[config.mk]
export PLATFORM = asap7
export DESIGN_NAME = fp_align_stage
export DESIGN_NICKNAME = d
export VERILOG_FILES = /design/src/rtl/fp_align_stage.sv
export SDC_FILE = /design/constraint.sdc
export NUM_CORES = 1
export LEC_CHECK = 0
export BUFFER_PORTS_ARGS = -buffer_cell BUFx2_ASAP7_75t_R
export CAP_MARGIN = 5
export CORE_MARGIN = 1
export CORE_UTILIZATION = 35
export CORNER = BC
export DETAILED_ROUTE_END_ITERATION = 6
export HOLD_SLACK_MARGIN = 6.0
export PLACE_DENSITY = 0.61
export REMOVE_ABC_BUFFERS = 1
export SLEW_MARGIN = 5
export SYNTH_ARGS = -nofsm -noshare
export SYNTH_HDL_FRONTEND = slang
export SYNTH_SLANG_ARGS = --single-unit
[constraint.sdc]
# times in ps, capacitances in fF
create_clock -name clk -period 270 [get_ports clk]
set_input_delay 13.5 -clock clk [delete_from_list [all_inputs] [get_ports clk]]
set_output_delay 13.5 -clock clk [all_outputs]
set_load 1 [all_outputs]
[src/rtl/fp_align_stage.sv]
// Pre-adder alignment stage for binary32 add/sub: unpack, compare/swap (stage 1),
// align the smaller significand with guard/round/sticky (stage 2), valid/ready on both sides.
module fp_align_stage #(
  parameter int EXP_W     = 8,
  parameter int FRAC_W    = 23,
  parameter int SHIFT_SAT = 26
) (
  input  logic                    clk,
  input  logic                    rst_n,
  input  logic                    in_valid,
  output logic                    in_ready,
  input  logic [EXP_W+FRAC_W:0]   in_a,
  input  logic [EXP_W+FRAC_W:0]   in_b,
  input  logic                    in_sub,
  output logic                    out_valid,
  input  logic                    out_ready,
  output logic [FRAC_W-1:0]       out_mant_a,
  output logic [FRAC_W-1:0]       out_mant_b,
  output logic                    out_hid_a,
  output logic                    out_hid_b,
  output logic [2:0]              out_grs,
  output logic                    out_cin,
  output logic [EXP_W-1:0]        out_exp,
  output logic                    out_sign,
  output logic                    out_special,
  output logic [EXP_W+FRAC_W:0]   out_special_val
);

  localparam int W     = 1 + EXP_W + FRAC_W;
  localparam int SIG_W = FRAC_W + 1;
  localparam int XW    = 2 * SIG_W + 2;
  localparam logic [EXP_W-1:0] EXP_MAX = {EXP_W{1'b1}};
  localparam logic [EXP_W-1:0] SAT_D   = EXP_W'(SHIFT_SAT);

  // ---------------- unpack / compare ----------------
  logic              w_sa, w_sb_eff, w_eff_sub, w_swap, w_mag_eq, w_sign;
  logic              w_hid_a, w_hid_b, w_inf_a, w_inf_b, w_nan_a, w_nan_b, w_special;
  logic [EXP_W-1:0]  w_ea, w_eb, w_effexp_a, w_effexp_b;
  logic [FRAC_W-1:0] w_fa, w_fb;
  logic [W-1:0]      w_special_val;

  assign w_sa       = in_a[W-1];
  assign w_ea       = in_a[W-2 -: EXP_W];
  assign w_fa       = in_a[FRAC_W-1:0];
  assign w_eb       = in_b[W-2 -: EXP_W];
  assign w_fb       = in_b[FRAC_W-1:0];
  assign w_sb_eff   = in_b[W-1] ^ in_sub;
  assign w_eff_sub  = w_sa ^ w_sb_eff;
  assign w_hid_a    = (w_ea != '0);
  assign w_hid_b    = (w_eb != '0);
  assign w_effexp_a = w_hid_a ? w_ea : EXP_W'(1);
  assign w_effexp_b = w_hid_b ? w_eb : EXP_W'(1);
  assign w_swap     = in_b[W-2:0] > in_a[W-2:0];
  assign w_mag_eq   = in_b[W-2:0] == in_a[W-2:0];
  // Exact cancellation under effective subtract yields +0 in round-to-nearest.
  assign w_sign     = w_swap ? w_sb_eff : ((w_mag_eq && w_eff_sub) ? 1'b0 : w_sa);

  assign w_inf_a    = (w_ea == EXP_MAX) && (w_fa == '0);
  assign w_inf_b    = (w_eb == EXP_MAX) && (w_fb == '0);
  assign w_nan_a    = (w_ea == EXP_MAX) && (w_fa != '0);
  assign w_nan_b    = (w_eb == EXP_MAX) && (w_fb != '0);
  assign w_special  = (w_ea == EXP_MAX) || (w_eb == EXP_MAX);

  always_comb begin
    w_special_val = '0;
    if (w_nan_a || w_nan_b || (w_inf_a && w_inf_b && w_eff_sub))
      w_special_val = {1'b0, EXP_MAX, 1'b1, {(FRAC_W-1){1'b0}}};
    else if (w_inf_a)
      w_special_val = {w_sa, EXP_MAX, {FRAC_W{1'b0}}};
    else if (w_inf_b)
      w_special_val = {w_sb_eff, EXP_MAX, {FRAC_W{1'b0}}};
  end

  // ---------------- handshake ----------------
  logic r_en, r1_valid, r2_valid;
  logic w_s1_adv, w_s2_adv, w_in_fire;

  assign w_s2_adv  = !r2_valid || out_ready;
  assign w_s1_adv  = !r1_valid || w_s2_adv;
  assign in_ready  = w_s1_adv && r_en;
  assign w_in_fire = in_valid && in_ready;

  // ---------------- stage 1 registers ----------------
  logic [SIG_W-1:0] r1_sig_l, r1_sig_s;
  logic [EXP_W-1:0] r1_exp, r1_d;
  logic             r1_sign, r1_sub, r1_special;
  logic [W-1:0]     r1_special_val;

  // NOTE: datapath registers are reset as well, so every output reads 0 straight out of reset.
  always_ff @(posedge clk or negedge rst_n) begin
    if (!rst_n) begin
      r_en           <= 1'b0;
      r1_valid       <= 1'b0;
      r1_sig_l       <= '0;
      r1_sig_s       <= '0;
      r1_exp         <= '0;
      r1_d           <= '0;
      r1_sign        <= 1'b0;
      r1_sub         <= 1'b0;
      r1_special     <= 1'b0;
      r1_special_val <= '0;
    end else begin
      r_en <= 1'b1;
      if (w_s1_adv) begin
        r1_valid <= w_in_fire;
        if (w_in_fire) begin
          r1_sig_l       <= w_swap ? {w_hid_b, w_fb} : {w_hid_a, w_fa};
          r1_sig_s       <= w_swap ? {w_hid_a, w_fa} : {w_hid_b, w_fb};
          r1_exp         <= w_swap ? w_effexp_b : w_effexp_a;
          r1_d           <= w_swap ? (w_effexp_b - w_effexp_a) : (w_effexp_a - w_effexp_b);
          r1_sign        <= w_sign;
          r1_sub         <= w_eff_sub;
          r1_special     <= w_special;
          r1_special_val <= w_special_val;
        end
      end
    end
  end

  // ---------------- stage 2 alignment ----------------
  logic [XW-1:0]     w_shifted;
  logic              w_sat, w_hid_s;
  logic [FRAC_W-1:0] w_mant_s;
  logic [2:0]        w_grs;

  // Two spare LSB slots plus a full significand's worth of room keep every shifted-out bit below d<SHIFT_SAT.
  assign w_shifted = {r1_sig_s, {(SIG_W+2){1'b0}}} >> r1_d;
  assign w_sat     = (r1_d >= SAT_D);

  always_comb begin
    w_hid_s  = w_shifted[XW-1];
    w_mant_s = w_shifted[XW-2 -: FRAC_W];
    w_grs    = {w_shifted[SIG_W+1], w_shifted[SIG_W], |w_shifted[SIG_W-1:0]};
    if (w_sat) begin
      w_hid_s  = 1'b0;
      w_mant_s = '0;
      w_grs    = {2'b00, |r1_sig_s};
    end
  end

  logic [FRAC_W-1:0] r2_mant_a, r2_mant_b;
  logic              r2_hid_a, r2_hid_b, r2_cin, r2_sign, r2_special;
  logic [2:0]        r2_grs;
  logic [EXP_W-1:0]  r2_exp;
  logic [W-1:0]      r2_special_val;

  always_ff @(posedge clk or negedge rst_n) begin
    if (!rst_n) begin
      r2_valid       <= 1'b0;
      r2_mant_a      <= '0;
      r2_mant_b      <= '0;
      r2_hid_a       <= 1'b0;
      r2_hid_b       <= 1'b0;
      r2_grs         <= '0;
      r2_cin         <= 1'b0;
      r2_exp         <= '0;
      r2_sign        <= 1'b0;
      r2_special     <= 1'b0;
      r2_special_val <= '0;
    end else if (w_s2_adv) begin
      r2_valid <= r1_valid;
      if (r1_valid) begin
        r2_mant_a      <= r1_sig_l[FRAC_W-1:0];
        r2_hid_a       <= r1_sig_l[SIG_W-1];
        r2_mant_b      <= w_mant_s;
        r2_hid_b       <= w_hid_s;
        r2_grs         <= w_grs;
        r2_cin         <= r1_sub;
        r2_exp         <= r1_exp;
        r2_sign        <= r1_sign;
        r2_special     <= r1_special;
        r2_special_val <= r1_special_val;
      end
    end
  end

  assign out_valid       = r2_valid;
  assign out_mant_a      = r2_mant_a;
  assign out_mant_b      = r2_mant_b;
  assign out_hid_a       = r2_hid_a;
  assign out_hid_b       = r2_hid_b;
  assign out_grs         = r2_grs;
  assign out_cin         = r2_cin;
  assign out_exp         = r2_exp;
  assign out_sign        = r2_sign;
  assign out_special     = r2_special;
  assign out_special_val = r2_special_val;

endmodule

[Word level (Yosys, flattened, before mapping)]
Index checks and enable logic that the tools add are counted.
Cells by class
  $lt $le $gt $ge: 2
  divide/modulo/power cells: 0
  bitwise logic cells: 2
  shift operators: 1
  muxes and demuxes: 14
  multiply operators: 0
  equality and inequality tests: 3
  add/subtract/negate cells: 2
  reductions and logical operators: 26
Operators by type and width (count)
  $mux W32: 3
  $shr A50 B8 Y50: 1
  $mux W24: 2
  $reduce_or A24 Y1: 2
  $logic_not A23 Y1: 2
  $reduce_bool A23 Y1: 2
  $mux W8: 4
  $eq A31 B31 Y1: 1
  $gt A31 B31 Y1: 1
  $mux W23: 1
  $eq A8 B8 Y1 const B: 2
  $reduce_bool A8 Y1: 2
  $sub A8 B8 Y8: 2
  $logic_and A1 B1 Y1: 9
  $ge A8 B5 Y1 const B: 1
  $logic_or A1 B1 Y1: 5
  $reduce_and A2 Y1: 2
  $mux W1: 3
  $mux W3: 1
  $logic_not A1 Y1: 2
  $xor A1 B1 Y1: 2
Word-level totals
  memories kept: 0
  memory bits (writable): 0
  ROM bits: 0
  output and inout bits: 96
  logic and storage cells: 71
  input bits: 69
  bits in registers: 196
  bits in latches: 0

[Longest topological paths before layout]
Gate-level depths: netlist (run 1).
  depth after elaboration: 6
  depth in mapped cells: 13
  gate-level depth less buffers: 12

[Worst setup path before layout (run 1)]
OpenSTA, ideal clock, no wires.
  kind: input to register
  start point: input in_a[26]
  end point: register r1_d[6]
  required time: 255.3 ps
  path buffers: 1
  arrival time: 284.4 ps
  cell stages on the path: 13
  slack: -29.1 ps
  library setup time: 14.7 ps
  path through: BUFx6f OR4x1 OR5x1 AND2x4 OR3x1 FAx1 MAJx2 MAJx2 OA22x2 AND3x1 AO21x1 XOR2x2 OA21x2
On the way
  longest elaborated chain between the ends: 4
  elaborated cells between the ends (all ways): 6
  those cells by class: add/sub: 2; order compare: 1; mux: 2; reduce/logical: 1
Ends and longest elaborated chain
  from (decl): line 12  | input logic [EXP_W+FRAC_W:0] in_a,
  $reduce_bool A8 Y1: line 49  | assign w_hid_a = (w_ea != '0);
  $mux W8: line 51  | assign w_effexp_a = w_hid_a ? w_ea : EXP_W'(1);
  $sub A8 B8 Y8: line 110  | r1_d <= w_swap ? (w_effexp_b - w_effexp_a) : (w_effexp_a - w_effexp_b);
  $mux W8 *: line 110
  to (signal assigned): line 110
  to (decl): line 85  | logic [EXP_W-1:0] r1_exp, r1_d;
Mark *: on every way between the ends. The rest lies on a longest branch, timed or not.
A chain may end at the register's enable or synchronous reset.

[Worst setup path after layout (run 1)]
  start point: register r1_d[0]
  end point: register r2_grs[0], in the netlist out_grs[0]
On the way
  longest elaborated chain between the ends: 3
  elaborated cells between the ends (all ways): 4
  those cells by class: order compare: 1; shift: 1; mux: 1; reduce/logical: 1
Ends and longest elaborated chain
  $shr A50 B8 Y50: line 127  | assign w_shifted = {r1_sig_s, {(SIG_W+2){1'b0}}} >> r1_d;
  $reduce_or A24 Y1: line 133  | w_grs = {w_shifted[SIG_W+1], w_shifted[SIG_W], |w_shifted[SIG_W-1:0]};
  $mux W3 *: line 134  | if (w_sat) begin
  to (signal assigned): line 167  | r2_grs <= w_grs;
  to (decl): line 143  | logic [2:0] r2_grs;
Marks and branches as above.

==> summary.txt, run 1 <==
H-tree depth: 4
CTS tree: done
Worst Setup Slack, final: -10.36 ps
Sink Count: 136
Peak VDD IR: 0.006088 V
Seq cells post-synth: 136
CP max FO: 7
Peak Freq: 3567 MHz
Sw power: 1.304 mW
Critical path class: flop to flop
Min-delay worst type: input pin to flop
WP data required: 319 ps
Final Max Slew Viols: 0
Clock root buffer: BUFx4
Via count: 12.86k
Cell Area, Synth: 147.6 sq um
Part of the power in registers: 27.8%
Share of cells above drive strength 1: 47.25%
Hold Path Stages: 6
Area contributors post-synth: DFFASRHQNx1, OA211x2, AOI21x1, BUFx2, AO21x1
Clock-pin slew on the worst setup and hold paths: 13 ps
Wire length on M4: 327 microns
Max-cap viol count: 0
Vias in the first global route: 11.88k
Final wirelength: 3886 microns
PwrDens: 18440 nW/um^2
Layout area overhead: 31.28%
Synth area leader: DFFASRHQNx1
Yosys cell types: 45
I/O Pins: 165
Lkg Pwr: 105.8 nW
DR vias/cell: 7.050
Fin crit share: 103.8%
Post-synth top area share: 34.93%
Input/output buffers: 142
Avg Inst Size Synth: 0.1297 sq um
WL M3: 1918 microns
Initial DRC Count: 307
RSZ-0062 raised after global routing: true
TritonCTS buffer count: 17
Cells after Synth: 1138
Yosys warning count: 1
Wl on M2: 1506 microns
Worst-Skew Late Latency: 66 ps
Cell count of the worst reg-to-reg path: 12
GRT overflow: 0
Die height: 22.54 microns
Drt wl/cell: 2.130 microns
Status: complete, but fails checks
Final setup fails: 1
Starting Density: 35.61%
Chip width: 22.54 microns
First-pass GRT wire length: 6122 microns
Clock group share of total power: 22.1%
CORE AREA: 414.4 sq um
Drt first pass iters: 6
Fin Clk Skew: 4.862 ps
Fillers: 2211
Max-slew headroom: 44.16%
Area of the multi-input gates: 81.40 sq um
Clk buf depth: 2
Switching share of power: 36.49%
Die area: 507.8 sq um
Worst-margin pin slew: 178.7 ps
Nature of the critical path endpoint: flop
Largest net degree at the start of global routing: 65
# diodes: 0
Comb power frac: 50.2%
TNS Setup: -10.36 ps
CP Launch Type: flop
Crit path time final: 280.4 ps
Worst EP arrival: 330 ps
Worst Hold Margin: 10.34 ps
Post-synthesis sequential area ratio: 34.93%
Worst slack at placement: -29.16 ps
Final ANT Viol Nets: 0
Internal: 2.270 mW
Fin. Hold Viols: 0
Nets: 1732
Drt drc: 0
Register area: 51.55 sq um
Gpl congestion: 0.6053
Detailed placer's ending HPWL: 2900 microns
Final Core Density: 46.75%
Violated checks: negative setup slack
Cell Rows: 75
All-layer global routing usage: 9.349%
[sequential cells by signal, summed over array words and instances (netlist names), 3 cells and up]
name / cells
out_mant_a: 23
r1_sig_l: 24
r1_d: 8
out_special_val: 3
out_mant_b: 23
r1_exp: 8
out_exp: 8
out_grs: 3
r1_special_val: 3
r1_sig_s: 24
[cells in the final DEF (no fill, tap or decap), types with 8 or more instances in the layout]
master | synthesis | final
BUFx2 | 110 | 304
INVx1 | 150 | 149
TIEHIx1 | 1 | 137
DFFASRHQNx1 | 136 | 136
BUFx3 | 2 | 130
AO21x1 | 87 | 87
OA211x2 | 84 | 84
AOI21x1 | 81 | 81
NAND2x1 | 74 | 73
OA21x2 | 70 | 70
AND2x2 | 49 | 46
AND3x1 | 29 | 29
OR3x1 | 27 | 27
AO22x1 | 35 | 27
BUFx6f | 1 | 27
TIELOx1 | 1 | 22
OR4x1 | 17 | 17
AO221x1 | 17 | 17
OR2x2 | 17 | 17
XOR2x2 | 17 | 17
BUFx10 | 0 | 16
MAJx2 | 14 | 14
NOR2x1 | 14 | 13
OAI21x1 | 12 | 12
XNOR2x2 | 11 | 11
OA22x2 | 10 | 10
OR5x1 | 9 | 9
AO32x1 | 9 | 9
AO22x2 | 0 | 8
[synth_stat cells, drive strengths merged]
| master | number |
|---|---|
| AOI22 | 7 |
| AOI21 | 81 |
| TIEHI | 1 |
| XOR2 | 17 |
| MAJ | 14 |
| INV | 151 |
| OR2 | 17 |
| OAI22 | 4 |
| OA221 | 1 |
| FA | 2 |
| NAND2 | 74 |
| AND5 | 6 |
| AO31 | 2 |
| NOR3 | 3 |
| AND2 | 50 |
| AOI221 | 3 |
| AO21 | 88 |
| AND4 | 7 |
| OR4 | 17 |
| XNOR2 | 12 |
| OA222 | 2 |
| DFFASRHQN | 136 |
| AND3 | 29 |
| AO32 | 9 |
| OAI21 | 12 |
| OR5 | 9 |
| OA31 | 5 |
| AO222 | 1 |
| NAND3 | 5 |
| OA22 | 10 |
| NOR2 | 14 |
| OA21 | 70 |
| TIELO | 1 |
| AO211 | 2 |
| OR3 | 27 |
| AO22 | 35 |
| AO221 | 17 |
| OA211 | 84 |
| BUF | 113 |
[worst paths after layout]
path	startpoint	to	slack, ps
setup / recovery	r1_d[0]$_DFFE_PN0P_	out_grs[0]$_DFFE_PN0P_	-10
hold / removal	in_a[15]	r1_sig_s[15]$_DFFE_PN0P_	10
setup reg to reg	r1_d[0]$_DFFE_PN0P_	out_grs[0]$_DFFE_PN0P_	-10
hold reg to reg	out_mant_b[14]$_DFFE_PN0P_	out_mant_b[14]$_DFFE_PN0P_	39
max in group asynchronous	rst_n	r1_exp[3]$_DFFE_PN0P_	200
min in group asynchronous	rst_n	out_mant_a[21]$_DFFE_PN0P_	10
[cell families after synthesis]
| logic type | share of synthesized area, % |
|---|---|
| adders and majority gates | 1.521 |
| DFF | 34.93 |
| xor gates and xnor gates | 3.161 |
| AOI/OAI and AO/OA | 33.93 |
| and+or+nand+nor | 16.26 |
| buffers and inverters | 10.14 |
| other | 0.05927 |
[final cells by class]
cell class / instances / share of cell area (%)
clock buffers: 21 / 2.054
clock inverters: 11 / 0.6396
inverters: 151 / 3.439
multi-input cells: 736 / 42.01
flip-flops and latches: 136 / 26.61
well taps: 150 / 2.258
tie cells: 159 / 3.589
repair buffers: 460 / 19.40
[critical path, cell delays in order, from the launching register on]
cell and delay (ps):
DFFASRHQNx1 43, BUFx6f 19, BUFx6f 16, AND2x2 16, AOI21x1 14, AO221x1 27
OA222x2 29, AO21x1 16, NOR3x1 13, OA211x2 29, OA21x2 18, OAI21x1 5
AO22x1 17
[stage by stage]
step | area [sq um] | power, mW | std cells
2_1_floorplan | 146.1 | 2.137 | 1182
3_5_place_dp | 174.7 | 2.670 | 1618
3_3_place_gp | 174.7 | 2.663 | 1618
5_1_grt | 193.8 | 3.701 | 1824
6_report | 193.8 | 3.574 | 1824
4_1_cts | 193.4 | 3.574 | 1820
[power groups by stage]
stage | Clock (mW) | Combinational, mW | Sequential, mW
floorplan | 0 | 1.08 | 1.05
global placement | 0 | 1.66 | 1.01
detailed placement | 0 | 1.66 | 1.01
CTS | 0.796 | 1.78 | 0.994
global route | 0.826 | 1.87 | 1.00
finish | 0.788 | 1.79 | 0.992
[per-layer routing]
layer / vias up / share of wire, % / global-route usage (%)
M3: 748 / 49 / 18.93
M7: - / 0 / 0
M2: 7109 / 39 / 21.34
M6: 0 / 0 / 0
M4: 139 / 8.4 / 2.627
M5: 0 / 3.4 / 2.687
M1: 4863 / - / -
[repair_timing]
item	CTS	global route
gates resized for setup	29	1
pin swaps	14	4
hold endpoints to repair	125	3
cloned	5	0
setup buffers	7	1
hold buffers	158	3
setup endpoints to repair	1	2
Note: power is estimated with default switching activity, not from simulation.
==> run 2: changes to the inputs <==
--- a/config.mk
+++ b/config.mk
@@ -5,6 +5,7 @@
 export SDC_FILE = /design/constraint.sdc
 export NUM_CORES = 1
 export LEC_CHECK = 0
+export ABC_AREA = 1
 export BUFFER_PORTS_ARGS = -buffer_cell BUFx2_ASAP7_75t_R
 export CAP_MARGIN = 5
 export CORE_MARGIN = 1
@@ -12,7 +13,7 @@
 export CORNER = BC
 export DETAILED_ROUTE_END_ITERATION = 6
 export HOLD_SLACK_MARGIN = 6.0
-export PLACE_DENSITY = 0.61
+export PLACE_DENSITY = 0.6
 export REMOVE_ABC_BUFFERS = 1
 export SLEW_MARGIN = 5
 export SYNTH_ARGS = -nofsm -noshare
==> run 2 against run 1 <==
- the flow now finishes without violations
- die area increased by 13%
- critical path depth did not move
- sequential power about the same
- global-route usage is 0.14 points lower
- utilization shrank 1.2 points
- area after synthesis increased by 15%
- count of clock-buffer cells in the layout up 4
- combinational power rose by 16%
- clock skew increased by 8.5 ps
- power rose by 17%
- critical path type unchanged
- critical endpoint unchanged
==> summary.txt, run 2 <==
Status: finished, final reports clean (was complete, but fails checks)
Post-synthesis sequential area ratio: 30.47% (was 34.93%)
Power, Total: 4.172 mW (was 3.574 mW)
Peak VDD IR: 0.01004 V (was 0.006088 V)
Post-synthesis adder-cell area fraction: 1.249% (was 1.521%)
TritonCTS buffer count: 17 (unchanged)
Input/output buffers: 142 (unchanged)
Area contributors post-synth: DFFASRHQNx1, OAI21x1, AOI21x1, AO21x1, NOR2x1 (was DFFASRHQNx1, OA211x2, AOI21x1, BUFx2, AO21x1)
Final Max Slew Viols: 0 (unchanged)
Chip width: 23.99 microns (was 22.54 microns)
Count leader, synth: INVx1 (unchanged)
Registers with the most flip-flops: r1_sig_l x24, r1_sig_s x24 (unchanged)
Drt first pass iters: 4 (was 6)
Cell total after placement: 1803 (was 1618)
Post-synthesis simple-gate area fraction: 21.08% (was 16.26%)
Worst EP arrival: 313 ps (was 330 ps)
CORE AREA: 479.5 sq um (was 414.4 sq um)
Clock-pin slew on the worst setup and hold paths: 10 ps (was 13 ps)
Worst-margin pin slew: 190.3 ps (was 178.7 ps)
WP data required: 321 ps (was 319 ps)
DR vias/cell: 6.723 (was 7.050)
Cell Area, Synth: 169.2 sq um (was 147.6 sq um)
PwrDens: 19080 nW/um^2 (was 18440 nW/um^2)
CP max-delay cell: DFFASRHQNx1 (unchanged)
Top Family by Delay on Critical Path: simple AND/OR/NAND/NOR gates (was compound AO/OA/AOI/OAI gates)
Cell Rows: 81 (was 75)
Gpl congestion: 0.5706 (was 0.6053)
Synth cell count leaders: INVx1, OAI21x1, DFFASRHQNx1 (was INVx1, DFFASRHQNx1, BUFx2)
Post-synth top area share: 30.47% (was 34.93%)
Critical path class: flop to flop (unchanged)
Peak Freq: 3803 MHz (was 3567 MHz)
Die area: 575.4 sq um (was 507.8 sq um)
Seq cells post-synth: 136 (unchanged)
Layout area overhead: 29.21% (was 31.28%)
FFs w/ async S/R, synth: 100.0% (unchanged)
Via count: 14.05k (was 12.86k)
Yosys cell types: 37 (was 45)
Largest net degree at the start of global routing: 50 (was 65)
Fin crit share: 97.39% (was 103.8%)
Final ANT Viol Nets: 0 (unchanged)
Largest family of logic cells by synthesized area: compound AO/OA/AOI/OAI gates (unchanged)
Drt wl/cell: 2.067 microns (was 2.130 microns)
Drt drc: 0 (unchanged)
Top FF cell, synth: DFFASRHQNx1 (unchanged)
RSZ-0062 raised after global routing: true (unchanged)
Layout Cells excl Fill: 2090 (was 1824)
CP Launch Type: flop (unchanged)
Fin. Hold Viols: 0 (unchanged)
Final wirelength: 4319 microns (was 3886 microns)
Crit path time final: 262.9 ps (was 280.4 ps)
H-tree depth: 4 (unchanged)
Area share of xor/xnor cells in the synthesized design: 1.706% (was 3.161%)
Synth area leader: DFFASRHQNx1 (unchanged)
Starting Density: 35.29% (was 35.61%)
Min-delay worst type: input pin to flop (unchanged)
Fin Clk Skew: 13.33 ps (was 4.862 ps)
CTS tree: done (unchanged)
Nature of the critical path endpoint: flop (unchanged)
Leading cell type in the layout, fill and taps excluded: BUFx2 (unchanged)
CP cell instances: BUFx24 > AND2x2 > INVx1 > NOR2x1 > NOR2x1 > AOI21x1 > NOR3x1 > NAND2x1 > NOR2x1 > AOI21x1 > AOI21x1 > OAI21x1 (was BUFx6f > BUFx6f > AND2x2 > AOI21x1 > AO221x1 > OA222x2 > AO21x1 > NOR3x1 > OA211x2 > OA21x2 > OAI21x1 > AO22x1)
# diodes: 0 (unchanged)
First-pass GRT wire length: 6849 microns (was 6122 microns)
Max-cap viol count: 0 (unchanged)
Compound-cell area share of the yosys netlist: 33.95% (was 33.93%)
Detailed placer's ending HPWL: 3228 microns (was 2900 microns)
Clock root buffer: BUFx8 (was BUFx4)
All-layer global routing usage: 9.207% (was 9.349%)
Final setup fails: 0 (was 1)
Sink Count: 136 (unchanged)
Lkg Pwr: 109.7 nW (was 105.8 nW)
Initial DRC Count: 298 (was 307)
Nets: 1988 (was 1732)
Vias in the first global route: 13.27k (was 11.88k)
Cells after Synth: 1352 (was 1138)
Worst-Skew Late Latency: 68 ps (was 66 ps)
Clk buf depth: 2 (unchanged)
Avg Inst Size Synth: 0.1251 sq um (was 0.1297 sq um)
Share of cells above drive strength 1: 35.06% (was 47.25%)
Buffers & Inverters on Critical Path: 2 (unchanged)
CP peak stage delay: 52 ps (was 43 ps)
Commonest cells after routing, fill and taps aside: BUFx2, INVx1, OAI21x1, TIEHIx1, DFFASRHQNx1 (was BUFx2, INVx1, TIEHIx1, DFFASRHQNx1, BUFx3)
Max-slew headroom: 40.53% (was 44.16%)
Yosys warning count: 1 (unchanged)
GRT overflow: 0 (unchanged)
I/O Pins: 165 (unchanged)
CP max FO: 33 (was 7)
Die height: 23.99 microns (was 22.54 microns)
run 2: changes by cell type in the layout (fill, tap and decap cells not counted), moves of 56 or more:
cell / previous run / this run
BUFx2: 304 / 395
NOR2x2: 1 / 57
INVx1: 149 / 205
NOR2x1: 13 / 112
OAI21x1: 12 / 147
OA211x2: 84 / 0
run 2: worst min-delay path: cells and delay by family:
kind	cells	cell delay [ps]
and+or+nand+nor	3	27
AOI/OAI and AO/OA	2	15
buffers and inverters	3	34
run 2: cell type report:
| cell class | count | area, sq um |
|---|---|---|
| fill | 2491 | 260.9 |
| multi-input combinational | 883 | 98.12 |
| sequential | 136 | 51.55 |
| timing repair buffer | 500 | 40.34 |
| inverter | 220 | 9.842 |
| tie | 159 | 6.955 |
| clock buffer | 25 | 6.678 |
| tap | 162 | 4.724 |
| clock inverter | 5 | 0.4082 |
run 2: logic make-up after synthesis:
logic type               after synthesis
AO/OA/AOI/OAI                        507
AND/OR/NAND/NOR                      343
buffers and inverters                331
flip-flops                           136
XOR/XNOR                              18
adder cells (fa/ha/maj)               15
other                                  2
run 2: where the power goes:
part	switching (mW)	internal [mW]
clock	0.362	0.717
combinational	1.21	0.873
sequential	0.129	0.882
run 2: path summary, 6_finish.rpt:
path | from | end | slack, ps | cells past startpoint
max in group asynchronous | rst_n | r1_exp[3]$_DFFE_PN0P_ | 180 | 6
max | r1_d[1]$_DFFE_PN0P_ | out_grs[0]$_DFFE_PN0P_ | 7 | 12
min reg2reg | r1_sig_s[23]$_DFFE_PN0P_ | r1_sig_s[23]$_DFFE_PN0P_ | 40 | 1
max reg2reg | r1_d[1]$_DFFE_PN0P_ | out_grs[0]$_DFFE_PN0P_ | 7 | 12
min in group asynchronous | rst_n | r1_sig_l[16]$_DFFE_PN0P_ | 21 | 6
min | in_a[26] | r1_d[3]$_DFFE_PN0P_ | 9 | 8
run 2: through the flow:
step           setup slack (ps)  hold WS (ps)  cell area, sq um  TNS, ps  utilization (%)
2_1_floorplan            -227.5        -3.404             166.4   -21131                -
3_3_place_gp             0.9610         22.54             192.3        0            40.11
3_5_place_dp             -1.310         23.03             192.3   -1.310            40.11
4_1_cts                0.001527         6.217             217.6        0            45.38
5_1_grt                 -0.6429         7.623             218.6  -0.6429            45.60
6_report                  7.053         9.309             218.6        0            45.60
run 2: what timing repair did:
action,4_1_cts,5_1_grt
gates resized for setup,1,4
endpoints found under the hold margin,147,3
gates cloned,0,1
endpoints found under the setup margin,1,8
setup buffers,0,4
hold buffers,249,3
run 2: layer usage:
layer | share of wire [%] | GRT usage (%) | vias to the layer above | routed length, microns
M1 | - | - | 5422 | -
M2 | 39 | 21.33 | 7762 | 1693
M3 | 49 | 18.51 | 756 | 2131
M4 | 8.7 | 2.941 | 112 | 376
M5 | 2.7 | 2.209 | 0 | 117
M6 | 0 | 0 | 0 | 0
M7 | 0 | 0 | - | 0
==> run 3: changes to the inputs <==
--- a/config.mk
+++ b/config.mk
@@ -12,6 +12,7 @@
 export CORE_UTILIZATION = 35
 export CORNER = BC
 export DETAILED_ROUTE_END_ITERATION = 6
+export GPL_TIMING_DRIVEN = 0
 export HOLD_SLACK_MARGIN = 6.0
 export PLACE_DENSITY = 0.6
 export REMOVE_ABC_BUFFERS = 1
==> run 3 against run 2 <==
- critical path depth is 3 higher
- maximum frequency is 9.1% lower
- cell count is 2.7% higher
- utilization is 1.7 points higher
- the run now ends with negative setup slack unresolved
- clock skew is 14 ps higher
- wire length is 2.5% higher
- non-clock buffer count is 50 higher
- global-route usage is 0.10 points higher
- clock power is 5% higher
- register-to-register slack worse by 26 ps
- sequential cell count stayed put
- sequential share of layout area is 0.83 points lower
- highest routed layer unchanged
==> summary.txt, run 3 (same netlist as run 2, synthesis figures left out) <==
Fin. Hold Viols: 0 (unchanged)
Fin Clk Skew: 26.88 ps (was 13.33 ps)
Worst-margin pin slew: 177.5 ps (was 190.3 ps)
CP max FO: 7 (was 33)
Drt wl/cell: 2.063 microns (was 2.067 microns)
First-pass GRT wire length: 6888 microns (was 6849 microns)
DR vias/cell: 6.695 (was 6.723)
CP Launch Type: flop (unchanged)
Final Core Density: 47.26% (was 45.60%)
All-layer global routing usage: 9.310% (was 9.207%)
CORE AREA: 479.5 sq um (unchanged)
Leading cell type in the layout, fill and taps excluded: BUFx2 (unchanged)
GRT overflow: 0 (unchanged)
Nets: 2042 (was 1988)
Crit path time final: 289.2 ps (was 262.9 ps)
Worst-Skew Late Latency: 80 ps (was 68 ps)
Cell Rows: 81 (unchanged)
RSZ-0062 raised after global routing: true (unchanged)
Flop-to-flop setup slack: -19 ps (was 7 ps)
Detailed placer's ending HPWL: 3081 microns (was 3228 microns)
Drt first pass iters: 4 (unchanged)
TritonCTS buffer count: 17 (unchanged)
Starting Density: 35.29% (unchanged)
Grt M4 use: 2.528% (was 2.941%)
Clock-pin slew on the worst setup and hold paths: 10 ps (about the same)
Drt drc: 0 (unchanged)
H-tree depth: 4 (unchanged)
Max-cap viol count: 0 (unchanged)
# diodes: 0 (unchanged)
I/O Pins: 165 (unchanged)
Initial DRC Count: 242 (was 298)
Worst EP arrival: 330 ps (was 313 ps)
Share of cells above drive strength 1: 37.10% (was 35.06%)
TNS Setup: -19.37 ps (was 0 ps)
Gpl congestion: 0.5492 (was 0.5706)
Commonest cells after routing, fill and taps aside: BUFx2, INVx1, OAI21x1, TIEHIx1, DFFASRHQNx1 (unchanged)
Power, Total: 4.312 mW (was 4.172 mW)
Via count: 14.37k (was 14.05k)
Registers with the most flip-flops: r1_sig_l x24, r1_sig_s x24 (unchanged)
Input/output buffers: 142 (unchanged)
Final setup fails: 2 (was 0)
Worst slack at placement: -150.5 ps (was -1.310 ps)
WP data required: 310 ps (was 321 ps)
Cell area after placement: 188.2 sq um (was 192.3 sq um)
Cell total after placement: 1725 (was 1803)
Largest net degree at the start of global routing: 50 (unchanged)
GR M3 Demand/Resource: 18.70% (was 18.51%)
Fin crit share: 107.1% (was 97.39%)
Worst Setup Slack, final: -19.22 ps (was 7.053 ps)
Sink Count: 136 (unchanged)
Worst Hold Margin: 6.208 ps (was 9.309 ps)
GRT Max-Usage Layer: M2 (unchanged)
Peak VDD IR: 0.008557 V (was 0.01004 V)
Vias in the first global route: 13.11k (was 13.27k)
PwrDens: 19030 nW/um^2 (was 19080 nW/um^2)
Peak Freq: 3458 MHz (was 3803 MHz)
Chip width: 23.99 microns (unchanged)
Min-delay worst type: input pin to flop (unchanged)
Final Max Slew Viols: 0 (unchanged)
Hold Path Stages: 6 (was 8)
M2 global-route usage: 21.72% (was 21.33%)
Layout area overhead: 33.92% (was 29.21%)
CTS tree: done (unchanged)
Clock root buffer: BUFx8 (unchanged)
Layout Cells excl Fill: 2146 (was 2090)
Final wirelength: 4428 microns (was 4319 microns)
Cell area after layout: 226.6 sq um (was 218.6 sq um)
Cell count of the worst reg-to-reg path: 15 (was 12)
Status: complete, but fails checks (was finished, final reports clean)
Lkg Pwr: 117.4 nW (was 109.7 nW)
Nature of the critical path endpoint: flop (unchanged)
Critical path class: flop to flop (unchanged)
Clk buf depth: 2 (unchanged)
Final ANT Viol Nets: 0 (unchanged)
Die height: 23.99 microns (unchanged)
Violated checks: negative setup slack
Die area: 575.4 sq um (unchanged)
Max-slew headroom: 44.52% (was 40.53%)
[run 3: cell types whose count changed in the layout (fill, tap and decap cells not counted), moves of 3 or more]
cell     change
BUFx16f     +14
BUFx3       -30
BUFx12f      +4
INVx1        -5
INVx5        +3
BUFx6f      -17
BUFx2       +76
BUFx12       +3
[run 3: layer usage]
metal,wire length [microns],vias up
M1,-,5535
M2,1742,7958
M3,2208,749
M4,337,125
M5,139,0
M6,0,0
M7,0,-
[run 3: path summary, 6_finish.rpt]
| path | startpoint | endpoint |
|---|---|---|
| hold reg to reg | r1_sig_s[23]$_DFFE_PN0P_ | r1_sig_s[23]$_DFFE_PN0P_ |
| setup reg to reg | r1_d[0]$_DFFE_PN0P_ | out_grs[0]$_DFFE_PN0P_ |
| setup / recovery | r1_d[0]$_DFFE_PN0P_ | out_grs[0]$_DFFE_PN0P_ |
| max in group asynchronous | rst_n | r1_exp[1]$_DFFE_PN0P_ |
| min in group asynchronous | rst_n | out_mant_b[8]$_DFFE_PN0P_ |
| hold / removal | in_valid | r1_sig_s[13]$_DFFE_PN0P_ |
[run 3: area by class of cell]
class | instances | area [sq um]
fill | 2405 | 252.9
multi-input combinational | 885 | 98.49
sequential | 136 | 51.55
timing repair buffer | 550 | 46.35
inverter | 220 | 10.80
tie | 159 | 6.955
clock buffer | 25 | 6.838
tap | 162 | 4.724
clock inverter | 7 | 0.6124
timing repair inverter | 2 | 0.2624
[run 3: worst max-delay path, cell delays in order, from the launching register on]
cell,delay [ps]
DFFASRHQNx1,45
BUFx6f,21
BUFx16f,19
BUFx12f,14
OAI21x1,10
AOI21x1,17
BUFx3,18
NOR3x1,9
OAI21x1,9
NAND2x1,14
NOR2x1,11
NAND3x1,17
NOR2x1,15
AOI21x1,11
AOI21x1,10
OAI21x1,9
[run 3: power breakdown]
group | leakage [nW] | internal, mW | switching [mW] | total, mW
combinational | 94.8 | 0.929 | 1.22 | 2.15
sequential | 15.3 | 0.882 | 0.147 | 1.03
clock | 7.24 | 0.756 | 0.374 | 1.13
total | 117 | 2.57 | 1.75 | 4.31
[run 3: what timing repair did]
item                                    in CTS  in global routing
hold endpoints to repair                   178                 45
hold buffers                               276                 53
endpoints found under the setup margin      93                 22
cloned                                       6                  1
resized for setup                           40                  9
setup buffers                               28                 25
pin swaps                                   29                 22
